$ cat src/rtl/dmem_dump_arbiter.sv
// Data-memory port arbiter: the CPU MEM stage always owns the port, and a debug dump engine
// reads words 0..RAM_DEPTH-1 in idle cycles. Optional starvation guard: DUMP_STARVE_GUARD_EN.
module dmem_dump_arbiter #(
  parameter int DATA_WIDTH   = 32,
  parameter int ADDR_WIDTH   = 32,
  parameter int RAM_DEPTH    = 128,
  parameter int STARVE_LIMIT = 16
) (
  input  logic                  i_clk,
  input  logic                  i_reset_n,
  input  logic                  i_cpu_valid,
  input  logic                  i_cpu_read,
  input  logic                  i_cpu_write,
  input  logic [ADDR_WIDTH-1:0] i_cpu_addr,
  input  logic [DATA_WIDTH-1:0] i_cpu_wdata,
  output logic [DATA_WIDTH-1:0] o_cpu_rdata,
  input  logic                  i_dump_start,
  input  logic                  i_dump_ready,
  output logic                  o_dump_valid,
  output logic [DATA_WIDTH-1:0] o_dump_data,
  output logic [ADDR_WIDTH-1:0] o_dump_addr,
  output logic                  o_dump_busy,
  output logic                  o_dump_done,
  output logic                  o_mem_valid,
  output logic                  o_mem_read_enable,
  output logic                  o_mem_write_enable,
  output logic [ADDR_WIDTH-1:0] o_mem_address,
  output logic [DATA_WIDTH-1:0] o_mem_write_data,
`ifdef DUMP_STARVE_GUARD_EN
  output logic                  o_cpu_stall,
`endif
  input  logic [DATA_WIDTH-1:0] i_mem_read_data
);

  // state | meaning
  // IDLE  | no dump in progress, waiting for start
  // ISSUE | dump read pending, waits for a cycle without CPU access
  // WAIT  | dump read in flight, capture data at end of cycle
  // HOLD  | word presented on valid/ready, waiting for acceptance
  // DONE  | one-cycle completion pulse
  typedef enum logic [2:0] {S_IDLE, S_ISSUE, S_WAIT, S_HOLD, S_DONE} state_t;

  localparam logic [ADDR_WIDTH-1:0] LAST_ADDR = ADDR_WIDTH'(RAM_DEPTH - 1);

  state_t                state, state_nxt;
  logic [ADDR_WIDTH-1:0] dump_addr;
  logic [DATA_WIDTH-1:0] cpu_rdata_q;
  logic                  cpu_rd_q;
  logic                  cpu_access;
  logic                  dump_grant;
  logic                  stall;

  assign cpu_access = i_cpu_valid && (i_cpu_read || i_cpu_write);

`ifdef DUMP_STARVE_GUARD_EN
  localparam int CW = $clog2(STARVE_LIMIT + 1);
  logic [CW-1:0] starve_cnt;

  // Down-counter of blocked ISSUE cycles; terminal count forces the dump read through.
  always_ff @(posedge i_clk) begin
    if (!i_reset_n)
      starve_cnt <= CW'(STARVE_LIMIT);
    else if (dump_grant)
      starve_cnt <= CW'(STARVE_LIMIT);
    else if (state == S_ISSUE && cpu_access && starve_cnt != '0)
      starve_cnt <= starve_cnt - 1'b1;
  end

  assign stall       = (state == S_ISSUE) && cpu_access && (starve_cnt == '0);
  assign o_cpu_stall = stall;
`else
  assign stall = 1'b0;
`endif

  assign dump_grant = (state == S_ISSUE) && (!cpu_access || stall);

  always_ff @(posedge i_clk) begin
    if (!i_reset_n) state <= S_IDLE;
    else            state <= state_nxt;
  end

  always_comb begin
    state_nxt          = state;
    o_mem_valid        = 1'b0;
    o_mem_read_enable  = 1'b0;
    o_mem_write_enable = 1'b0;
    o_mem_address      = '0;
    o_mem_write_data   = '0;
    case (state)
      S_IDLE:  if (i_dump_start) state_nxt = S_ISSUE;
      S_ISSUE: if (dump_grant) state_nxt = S_WAIT;
      S_WAIT:  state_nxt = S_HOLD;
      S_HOLD:  if (i_dump_ready) state_nxt = (dump_addr == LAST_ADDR) ? S_DONE : S_ISSUE;
      S_DONE:  state_nxt = S_IDLE;
      default: state_nxt = S_IDLE;
    endcase
    if (cpu_access && !stall) begin
      o_mem_valid        = 1'b1;
      o_mem_read_enable  = i_cpu_read;
      o_mem_write_enable = i_cpu_write;
      o_mem_address      = i_cpu_addr;
      o_mem_write_data   = i_cpu_wdata;
    end else if (dump_grant) begin
      o_mem_valid       = 1'b1;
      o_mem_read_enable = 1'b1;
      o_mem_address     = dump_addr;
    end
  end

  always_ff @(posedge i_clk) begin
    if (!i_reset_n) begin
      dump_addr   <= '0;
      o_dump_data <= '0;
      o_dump_addr <= '0;
    end else begin
      if (state == S_IDLE && i_dump_start)
        dump_addr <= '0;
      if (state == S_WAIT) begin
        o_dump_data <= i_mem_read_data;
        o_dump_addr <= dump_addr;
      end
      if (state == S_HOLD && i_dump_ready && dump_addr != LAST_ADDR)
        dump_addr <= dump_addr + 1'b1;
    end
  end

  // Keep the last CPU load result so dump reads never disturb what the pipeline sees.
  always_ff @(posedge i_clk) begin
    if (!i_reset_n) begin
      cpu_rd_q    <= 1'b0;
      cpu_rdata_q <= '0;
    end else begin
      cpu_rd_q <= cpu_access && i_cpu_read && !stall;
      if (cpu_rd_q)
        cpu_rdata_q <= i_mem_read_data;
    end
  end

  assign o_cpu_rdata  = cpu_rd_q ? i_mem_read_data : cpu_rdata_q;
  assign o_dump_valid = (state == S_HOLD);
  assign o_dump_busy  = (state != S_IDLE);
  assign o_dump_done  = (state == S_DONE);

endmodule

$ cat config.mk
export PLATFORM = asap7
export DESIGN_NAME = dmem_dump_arbiter
export DESIGN_NICKNAME = d
export VERILOG_FILES = /design/src/rtl/dmem_dump_arbiter.sv
export SDC_FILE = /design/constraint.sdc
export NUM_CORES = 1
export LEC_CHECK = 0
export BUFFER_PORTS_ARGS = -buffer_cell BUFx2_ASAP7_75t_R
export CORE_MARGIN = 3
export CORE_UTILIZATION = 45
export CORNER = WC
export DETAILED_ROUTE_END_ITERATION = 8
export PLACE_DENSITY = 0.73
export SLEW_MARGIN = 20
export SYNTH_ARGS = -nofsm -noshare
export SYNTH_HDL_FRONTEND = slang
export SYNTH_SLANG_ARGS = --single-unit
$ cat constraint.sdc
# times in ps, capacitances in fF
create_clock -name i_clk -period 710 [get_ports i_clk]
set_clock_uncertainty 10 [all_clocks]
set_input_delay 106.5 -clock i_clk [delete_from_list [all_inputs] [get_ports i_clk]]
set_output_delay 106.5 -clock i_clk [all_outputs]
set_load 0.5 [all_outputs]
After elaboration in Yosys (flattened, before gate mapping)
Cells that the tools add are included.
{ "totals": {"register_bits": 132, "latch_bits": 0, "mem_bits_rw": 0, "rom_bits": 0, "inputBits": 103, "n_memories": 0} }
{ "classes": {"addsub": 1, "n_mul": 0, "div": 0, "order_cmp": 0, "eq_ne": 9, "shifts": 0, "muxes": 15, "n_bitwise": 0, "n_reduce_logical": 12} }
{ "ops": {"columns": ["cell", "n"], "rows": [
  ["$mux 32", 6],
  ["$add 32x1->32 const B", 1],
  ["$eq 32x7->1 const B", 1],
  ["$ne 32x7->1 const B", 1],
  ["$mux 3", 4],
  ["$pmux 3 s4", 1],
  ["$eq 3x2->1 const B", 2],
  ["$logic_and 1x1->1", 6],
  ["$ne 2x2->1 const B", 3],
  ["$mux 1", 4],
  ["$eq 3x1->1 const B", 1],
  ["$eq 3x3->1 const B", 1],
  ["$logic_not 3->1", 1],
  ["$reduce_and 3->1", 1],
  ["$reduce_bool 3->1", 1],
  ["$reduce_bool 2->1", 1],
  ["$logic_not 1->1", 1],
  ["$logic_or 1x1->1", 1]
]} }

Longest topological paths before layout
Gate-level depths: netlist of the first run.
{ "logic_depth": {"word_depth": 6, "depth_mapped": 9, "ltp_nobuf": 6} }

Worst setup path before layout of the first run
No wires, ideal clock.
{ "synth_timing": {"path_kind": "register -> register", "start": "reg dump_addr[3]", "end": "reg dump_addr[28]", "arrival_ps": 540.4, "path_slack_ps": 151.6, "stages_incl_launch_ff": 9, "cell_sequence": "DFFHQNx1 -> OR5x1 -> BUFx6f -> OR5x1 -> OR4x1 -> OR3x1 -> AO21x1 -> OA211x2 -> BUFx6f"} }
{ "synth_via": {"elab_chain_len": 3, "word_cells_on_any_way": 5} }
{ "synth_rtl": {"columns": ["item", "line_no", "rtl"], "rows": [
  ["start, declared", "46", "logic [ADDR_WIDTH-1:0] dump_addr;"],
  ["start signal, assigned", "123", "dump_addr <= dump_addr + 1'b1;"],
  ["parallel branches: the longest is 3 deep, another holds $add 32x1->32", null, null]
]} }
Parallel ways; which one is timed is not known.
A chain may end at the register's enable or synchronous reset.

Worst setup path after layout of the first run
{ "layout_timing": {"start": "reg state[1]", "end": "out o_mem_address[19]"} }
{ "layout_via": {"elab_chain_len": 4} }
{ "layout_rtl": {"columns": ["item", "line_no", "rtl"], "rows": [
  ["start, declared", "45", "state_t state, state_nxt;"],
  ["start signal, assigned", "79", "else state <= state_nxt;"],
  ["$eq 3x1->1", "75", "assign dump_grant = (state == S_ISSUE) && (!cpu_access || stall);"],
  ["$logic_and 1x1->1", "75", null],
  ["$mux 32", "103", "end else if (dump_grant) begin"],
  ["$mux 32", "97", "if (cpu_access && !stall) begin"],
  ["end, declared", "27", "output logic [ADDR_WIDTH-1:0] o_mem_address,"]
]} }
No other way between the ends.

==> impl_results.md, run 1 <==
* TritonCTS clock tree: built
* Routed wire length per instance at approximately 2.5 µm
* Synth area leader: DFFHQNx1
* Chip Height at between 20 and 25 µm
* Number of global-route vias before repair at 7,212
* Critical path required time at 594 ps
* Syn Nets at 959
* First-pass GRT wire length at approximately 4100 µm
* Critical Path Start Type: flip-flop
* Yosys cell types at 27
* First DRT Iteration DRCs at 297
* Sequential share of the synthesized area at 0.380
* Final setup fails at 0
* Post-Layout Cell Count at 1,145
* Die Wd at roughly 21 µm
* Max_cap viols at 0
* Antenna viol nets, final at 0
* P&R area growth vs syn at 20.5%
* Sink Count at roughly 130
* M4 wire len at slightly below 400 µm
* Max VDD drop at 1770 µV
* Cell area after layout at about 120 µm²
* Max Slew Vio Count at 0
* H-tree depth at 4
* Drt total wl at between 2000 and 3000 µm
* Worst-path maximum fanout at 32
* Pin count of the biggest net entering global routing at 77
* Share of layout cells above drive strength 1 at 0.494
* Min-Delay Path Class: in -> reg
* Placed Area at 116 µm²
* Setup TNS at 0 ps
* Post-Syn Area at 101 µm²
* Gpl congestion at 0.556
* Ranking of synthesized cells by area: DFFHQNx1 (38%), BUFx2 (9.1%), NAND2x1 (9.0%), OA211x2 (8.1%), AND2x2 (6.5%)
* DR pass1 iterations at 4
* Setup CP Type: reg -> out
* Site Rows at 54
* Pwr dens at 3960 mW/mm²
* Diode count at 0
* Post-Place Worst Slack at around 140 ps
* Max Root-Sink Buffers at 2
* Nets at 1,127
* Initial Utilization at 0.465
* DR vias at about 7,900
* Synth top area share at 0.380
* Status: finished, final reports clean
* Xor-xnor portion of the synthesized cell area at 0
* Fillers at around 1,200
* Lkg Pwr at 1.71 µW
* Remaining DRCs at 0
* Total GRT Usage at 0.0740
* RSZ-0062 raised after global routing: no
* Vias/cell at 6.86
* Worst-Margin Slew at 189 ps
* Crit path capture type: primary output
* Worst slew margin at 0.410
* M3 WL at 1140 µm
* Final Worst Setup Slack at 64.2 ps
* Multi-input gate area at 48.6 µm²
* Sequential cell area at about 39 µm²
* Worst-path clk slew at 23 ps
* Core Box Area at 218 µm²
* CTS Root Cell: BUFx4
* Post-cts sizing count at 0
* Worst-skew pair later-pin latency at about 120 ps
* Largest family of logic cells by synthesized area: simple AND/OR/NAND/NOR gates
* IO buf count at about 270
* Adder-cell share of the synthesized area at 0
* Final Hold Vio Count at 0
* Synthesized area per cell at 0.118 µm²
* M2 wire length at ~930 µm
* Placed Instances at 1,111
* Final period util at 0.910
* FMAX at 1550 MHz
* Critical path arrival at 529 ps
* Seq cells post-synth at 132
* CTS buffer count at 17
* Gr ovfl total at 0
* Fraction of the mapped netlist area in compound gates at 0.217
* Boundary Pins at 269
* Synthesis Warnings at 1
* Simple-Gate Fraction of Synth Area at 0.262
* Detail Placement HPWL at 2220 µm
* Synth Instances at 856
* Min Clock Period, post-route at approximately 650 ps
* Die area at 441 µm²
==> worst max-delay path, cell delays in order (launching register included) <==
cell      delay [ps]
DFFHQNx1         101
INVx1             33
OR3x1             72
NOR2x1            21
BUFx2             85
AO22x1            54
BUFx2             29
==> registers in the layout, indices dropped and copies added, names as in the netlist <==
| name | flops |
|---|---|
| cpu_rdata_q | 32 |
| o_dump_data | 32 |
| o_dump_addr | 32 |
| cpu_rd_q | 1 |
| state | 3 |
| dump_addr | 32 |
==> metrics by stage <==
step	hold slack [ps]	power, µW	utilization
floorplan	88.3	259	-
global placement	89.4	282	0.528
detailed placement	90.6	283	0.530
CTS	0.0543	488	0.559
global route	11.3	499	0.560
finish	16.5	484	0.560
==> worst paths after layout <==
kind	startpoint	end	slack (ps)	depth (start not counted)
setup / recovery	state[1]$_SDFFE_PN0P_	o_mem_address[19]	64	6
hold / removal	i_dump_ready	state[2]$_SDFFE_PN0P_	17	2
setup reg to reg	dump_addr[3]$_SDFFE_PN0P_	dump_addr[29]$_SDFFE_PN0P_	124	6
hold reg to reg	cpu_rdata_q[31]$_SDFF_PN0_	cpu_rdata_q[31]$_SDFF_PN0_	91	2
==> Yosys cell counts <==
| cell type | count |
|---|---|
| OR3x1 | 17 |
| OAI21x1 | 17 |
| AOI21x1 | 4 |
| AND2x2 | 75 |
| OR2x4 | 1 |
| BUFx6f | 2 |
| BUFx3 | 1 |
| NAND3x1 | 2 |
| OR4x1 | 18 |
| OR4x2 | 3 |
| OA21x2 | 38 |
| OR5x1 | 7 |
| AO22x1 | 32 |
| NAND2x1 | 104 |
| OA22x2 | 1 |
| AO21x1 | 27 |
| OA211x2 | 70 |
| DFFHQNx1 | 132 |
| AND5x1 | 4 |
| AND3x1 | 26 |
| OR2x2 | 10 |
| AO33x2 | 3 |
| AO32x1 | 3 |
| NOR2x1 | 11 |
| AND4x1 | 14 |
| BUFx2 | 126 |
| INVx1 | 108 |
==> metal layers <==
| layer | share of wire | track usage | vias up |
|---|---|---|---|
| M1 | - | - | 3139 |
| M2 | 0.33 | 0.141 | 3969 |
| M3 | 0.41 | 0.128 | 539 |
| M5 | 0.12 | 0.0511 | 0 |
| M7 | 0 | 0 | - |
| M6 | 0 | 0 | 0 |
| M4 | 0.14 | 0.0471 | 203 |
==> final cells by class <==
class | instances | area share
clock inverter | 8 | 0.00860
timing repair buffer | 278 | 0.170
tap | 108 | 0.0258
inverter | 108 | 0.0387
clock buffer | 24 | 0.0439
multi-input combinational | 487 | 0.398
sequential | 132 | 0.316
==> report_power, final <==
| part | total [µW] | switching [µW] | internal (µW) |
|---|---|---|---|
| logic | 79.7 | 33.7 | 44.8 |
| registers | 196 | 6.48 | 189 |
| clock network | 208 | 76.6 | 131 |
| total | 484 | 117 | 365 |
==> cells by family (layout without fill, tap and decap cells) <==
kind of cell	after synthesis	in the layout
and+or+nand+nor	292	292
DFF	132	132
buffers and inverters	237	418
AOI/OAI and AO/OA	195	195
==> timing repair <==
action,in CTS,in global routing
setup buffers,0,0
hold endpoints to repair,0,1
hold buffers,0,2
==> cell usage in the layout, fill, tap and decap left out, types with 4 or more instances in the layout <==
master / netlist / routed
AND2x2: 75 / 75
AND3x1: 26 / 26
AND4x1: 14 / 14
AND5x1: 4 / 4
AO21x1: 27 / 27
AO22x1: 32 / 32
AOI21x1: 4 / 4
BUFx10: 0 / 19
BUFx2: 126 / 272
DFFHQNx1: 132 / 131
INVx1: 108 / 108
NAND2x1: 104 / 104
NOR2x1: 11 / 11
OA211x2: 70 / 70
OA21x2: 38 / 38
OAI21x1: 17 / 17
OR2x2: 10 / 10
OR3x1: 17 / 17
OR4x1: 18 / 18
OR5x1: 7 / 7
No activity file was read; power rests on OpenSTA's default activity.
==> inputs of run 2 (changes only) <==
- ABC_AREA: not set -> 1
- PLACE_DENSITY: 0.73 -> 0.72
- REMOVE_ABC_BUFFERS: not set -> 1
==> run 2 against run 1 <==
Net effect: area after synthesis grew 7.3%; sequential power grew 5%; clock power shrank 7%; total power grew 5.6%; critical path type unchanged.
==> impl_results.md, run 2 <==
* Power share of the combinational group at 0.219 (+0.054)
* Initial Utilization at 0.464 (-0.000669)
* Synth Instances at 910 (+6.3%)
* Ys flop type: DFFHQNx1
* Vias/cell at 6.51 (-5.1%)
* Sw Share at 0.260 (+0.0184)
* Die area at 464 µm² (+5.2%)
* Worst-path cell chain: BUFx6f -> NAND2x1 -> OA21x2 -> BUFx2
* Crit path capture type: primary output
* Synthesis Warnings at 1 (unchanged)
* First DRT Iteration DRCs at 202 (-32%)
* Asr flop ratio synth at 0 (unchanged)
* Min Clock Period, post-route at 607 ps (-38.9 ps)
* NetSw at 133 µW (+14%)
* H-tree depth at 4 (unchanged)
* Most common cell after layout, fill and taps aside: BUFx2
* Critical path required time at 594 ps (about the same)
* Clk pwr share at 0.380 (-0.050)
* TritonCTS clock tree: built
* Nets at 1,255 (+11%)
* Chip Height at 21.5 µm (+2.6%)
* Antenna viol nets, final at 0 (unchanged)
* Worst-path clk slew at 24 ps (about the same)
* Seq cells post-synth at 132 (unchanged)
* Max Slew Vio Count at 0 (unchanged)
* Status: finished, final reports clean
* Routed wire length per instance at 2.36 µm (-3.7%)
* Critical path arrival at 490 ps (-39 ps)
* Final setup fails at 0 (unchanged)
* Sequential share of the synthesized area at 0.354 (-0.0258)
* Share of layout cells above drive strength 1 at 0.496 (+0.00241)
* Critical Path Start Type: flip-flop
* Lkg Pwr at 1.81 µW (+6.1%)
* Synth top area share at 0.354 (-0.0258)
* Remaining DRCs at 0 (unchanged)
* Most frequent cells in the layout: BUFx2 (273), OA21x2 (164), NAND2x1 (140)
* FMAX at 1650 MHz (+6.4%)
* Max Root-Sink Buffers at 2 (unchanged)
* DR pass1 iterations at 4 (unchanged)
* Boundary Pins at 269 (unchanged)
* Post-Layout Cell Count at 1,277 (+12%)
* Pin count of the biggest net entering global routing at 67 (-13%)
* Pint at 376 µW (+3.0%)
* Final Hold Vio Count at 0 (unchanged)
* IO buf count at 268 (unchanged)
* Ranking of synthesized cells by area: DFFHQNx1 (35%), OA21x2 (15%), NAND2x1 (11%), AND2x2 (6.1%), NOR2x1 (5.5%)
* Placed Instances at 1,241 (+12%)
* Gpl congestion at 0.546 (-1.8%)
* Drt total wl at 3020 µm (+7.4%)
* Final period util at 0.855 (-0.0548)
* Setup TNS at 0 ps (unchanged)
* Detail Placement HPWL at 2390 µm (+7.9%)
* Most common cell in the synthesized netlist: OA21x2
* Die Wd at 21.5 µm (+2.6%)
* Gr ovfl total at 0 (unchanged)
* Synthesized area per cell at 0.120 µm² (+0.93%)
* Worst-Margin Slew at 191 ps (+2.77 ps)
* Max_cap viols at 0 (unchanged)
* Yosys cell types at 23 (-15%)
* Total GRT Usage at 0.0762 (+0.00222)
* Number of global-route vias before repair at 7,750 (+7.5%)
* Diode count at 0 (unchanged)
* Pwr dens at 3790 mW/mm² (-4.2%)
* P&R area growth vs syn at 23.8%
* CTS Root Cell: BUFx4
* Critical path's largest stage delay at 178 ps (+78 ps)
* Setup CP Type: reg -> out
* Post-synth top cells: OA21x2 (164), NAND2x1 (140), DFFHQNx1 (132)
* Reg power frac at 0.401 (-0.004)
* Worst-skew pair later-pin latency at 124 ps (about the same)
* RSZ-0062 raised after global routing: no
* Min-Delay Path Class: in -> reg
* Sink Count at 132 (unchanged)
* Max VDD drop at 1560 µV (-12%)
* Synth area leader: DFFHQNx1
* Crit-path slowest cell: DFFHQNx3
* Worst slew margin at 0.402 (-0.00866)
* Post-Syn Area at 109 µm² (+7.3%)
* Site Rows at 56 (+3.7%)
* First-pass GRT wire length at 4450 µm (+8.3%)
* DR vias at 8,307 (+5.8%)
* CTS buffer count at 17 (unchanged)
* Worst-path maximum fanout at 34 (+6.3%)
* Core Box Area at 234 µm² (+7.4%)
-- run 2: repair_timing --
item,4_1_cts,5_1_grt
resized for setup,0,0
hold buffers,1,1
setup buffers,0,0
endpoints found under the hold margin,1,1
-- run 2: final cells by class --
class	count	area (µm²)
Fill cell	1286	99.7
Multi-Input combinational cell	593	60.0
Sequential cell	132	38.5
Timing Repair Buffer	281	21.1
Inverter	127	5.63
Clock buffer	22	4.72
Tap cell	112	3.27
Clock inverter	10	1.40
-- run 2: kinds of logic after synthesis --
logic type,Yosys count,share of synthesized area
xor+xnor,15,0.0221
simple gates,317,0.269
flops,132,0.354
compound gates,261,0.261
buf+inv,185,0.0941
-- run 2: worst paths after layout --
path              slack, ps                           end                 startpoint  cells past startpoint
setup / recovery        103               o_cpu_rdata[10]        cpu_rd_q$_SDFF_PN0_                      4
hold / removal           10  o_dump_data[15]$_SDFFE_PN0P_        i_mem_read_data[15]                      2
setup reg to reg        154    dump_addr[28]$_SDFFE_PN0P_  dump_addr[0]$_SDFFE_PN0P_                      9
hold reg to reg         102         state[0]$_SDFFE_PN0P_      state[2]$_SDFFE_PN0P_                      2
-- run 2: power by group through the flow --
stage	clock (µW)	sequential, µW	combinational [µW]
2_1_floorplan	0	211	68.6
3_3_place_gp	0	211	113
3_5_place_dp	0	211	113
4_1_cts	196	205	114
5_1_grt	203	205	120
6_report	194	205	112
-- run 2: routing by layer --
layer,routed length [µm],global-route usage,vias up,share of wire
M7,0,0,-,0
M1,-,-,3363,-
M5,153,0.0258,0,0.051
M4,575,0.0677,109,0.19
M2,1140,0.163,4346,0.38
M3,1140,0.123,489,0.38
M6,0,0,0,0
-- run 2: critical path, delay by kind of cell, from the launching register on --
kind	cells	cell delay, ps
and+or+nand+nor	1	28
buffers and inverters	2	107
AOI/OAI and AO/OA	1	37
DFF	1	178
-- run 2: stage by stage --
step / setup WS (ps) / hold slack [ps] / total power, µW / utilization / instance area [µm²]
6_report: 103 / 9.88 / 511 / 0.575 / 135
5_1_grt: 77.8 / 1.64 / 529 / 0.575 / 135
4_1_cts: 101 / 2.12 / 515 / 0.572 / 134
3_5_place_dp: 162 / 107 / 324 / 0.546 / 128
3_3_place_gp: 174 / 106 / 324 / 0.546 / 128
2_1_floorplan: -160 / 93.9 / 279 / - / 104
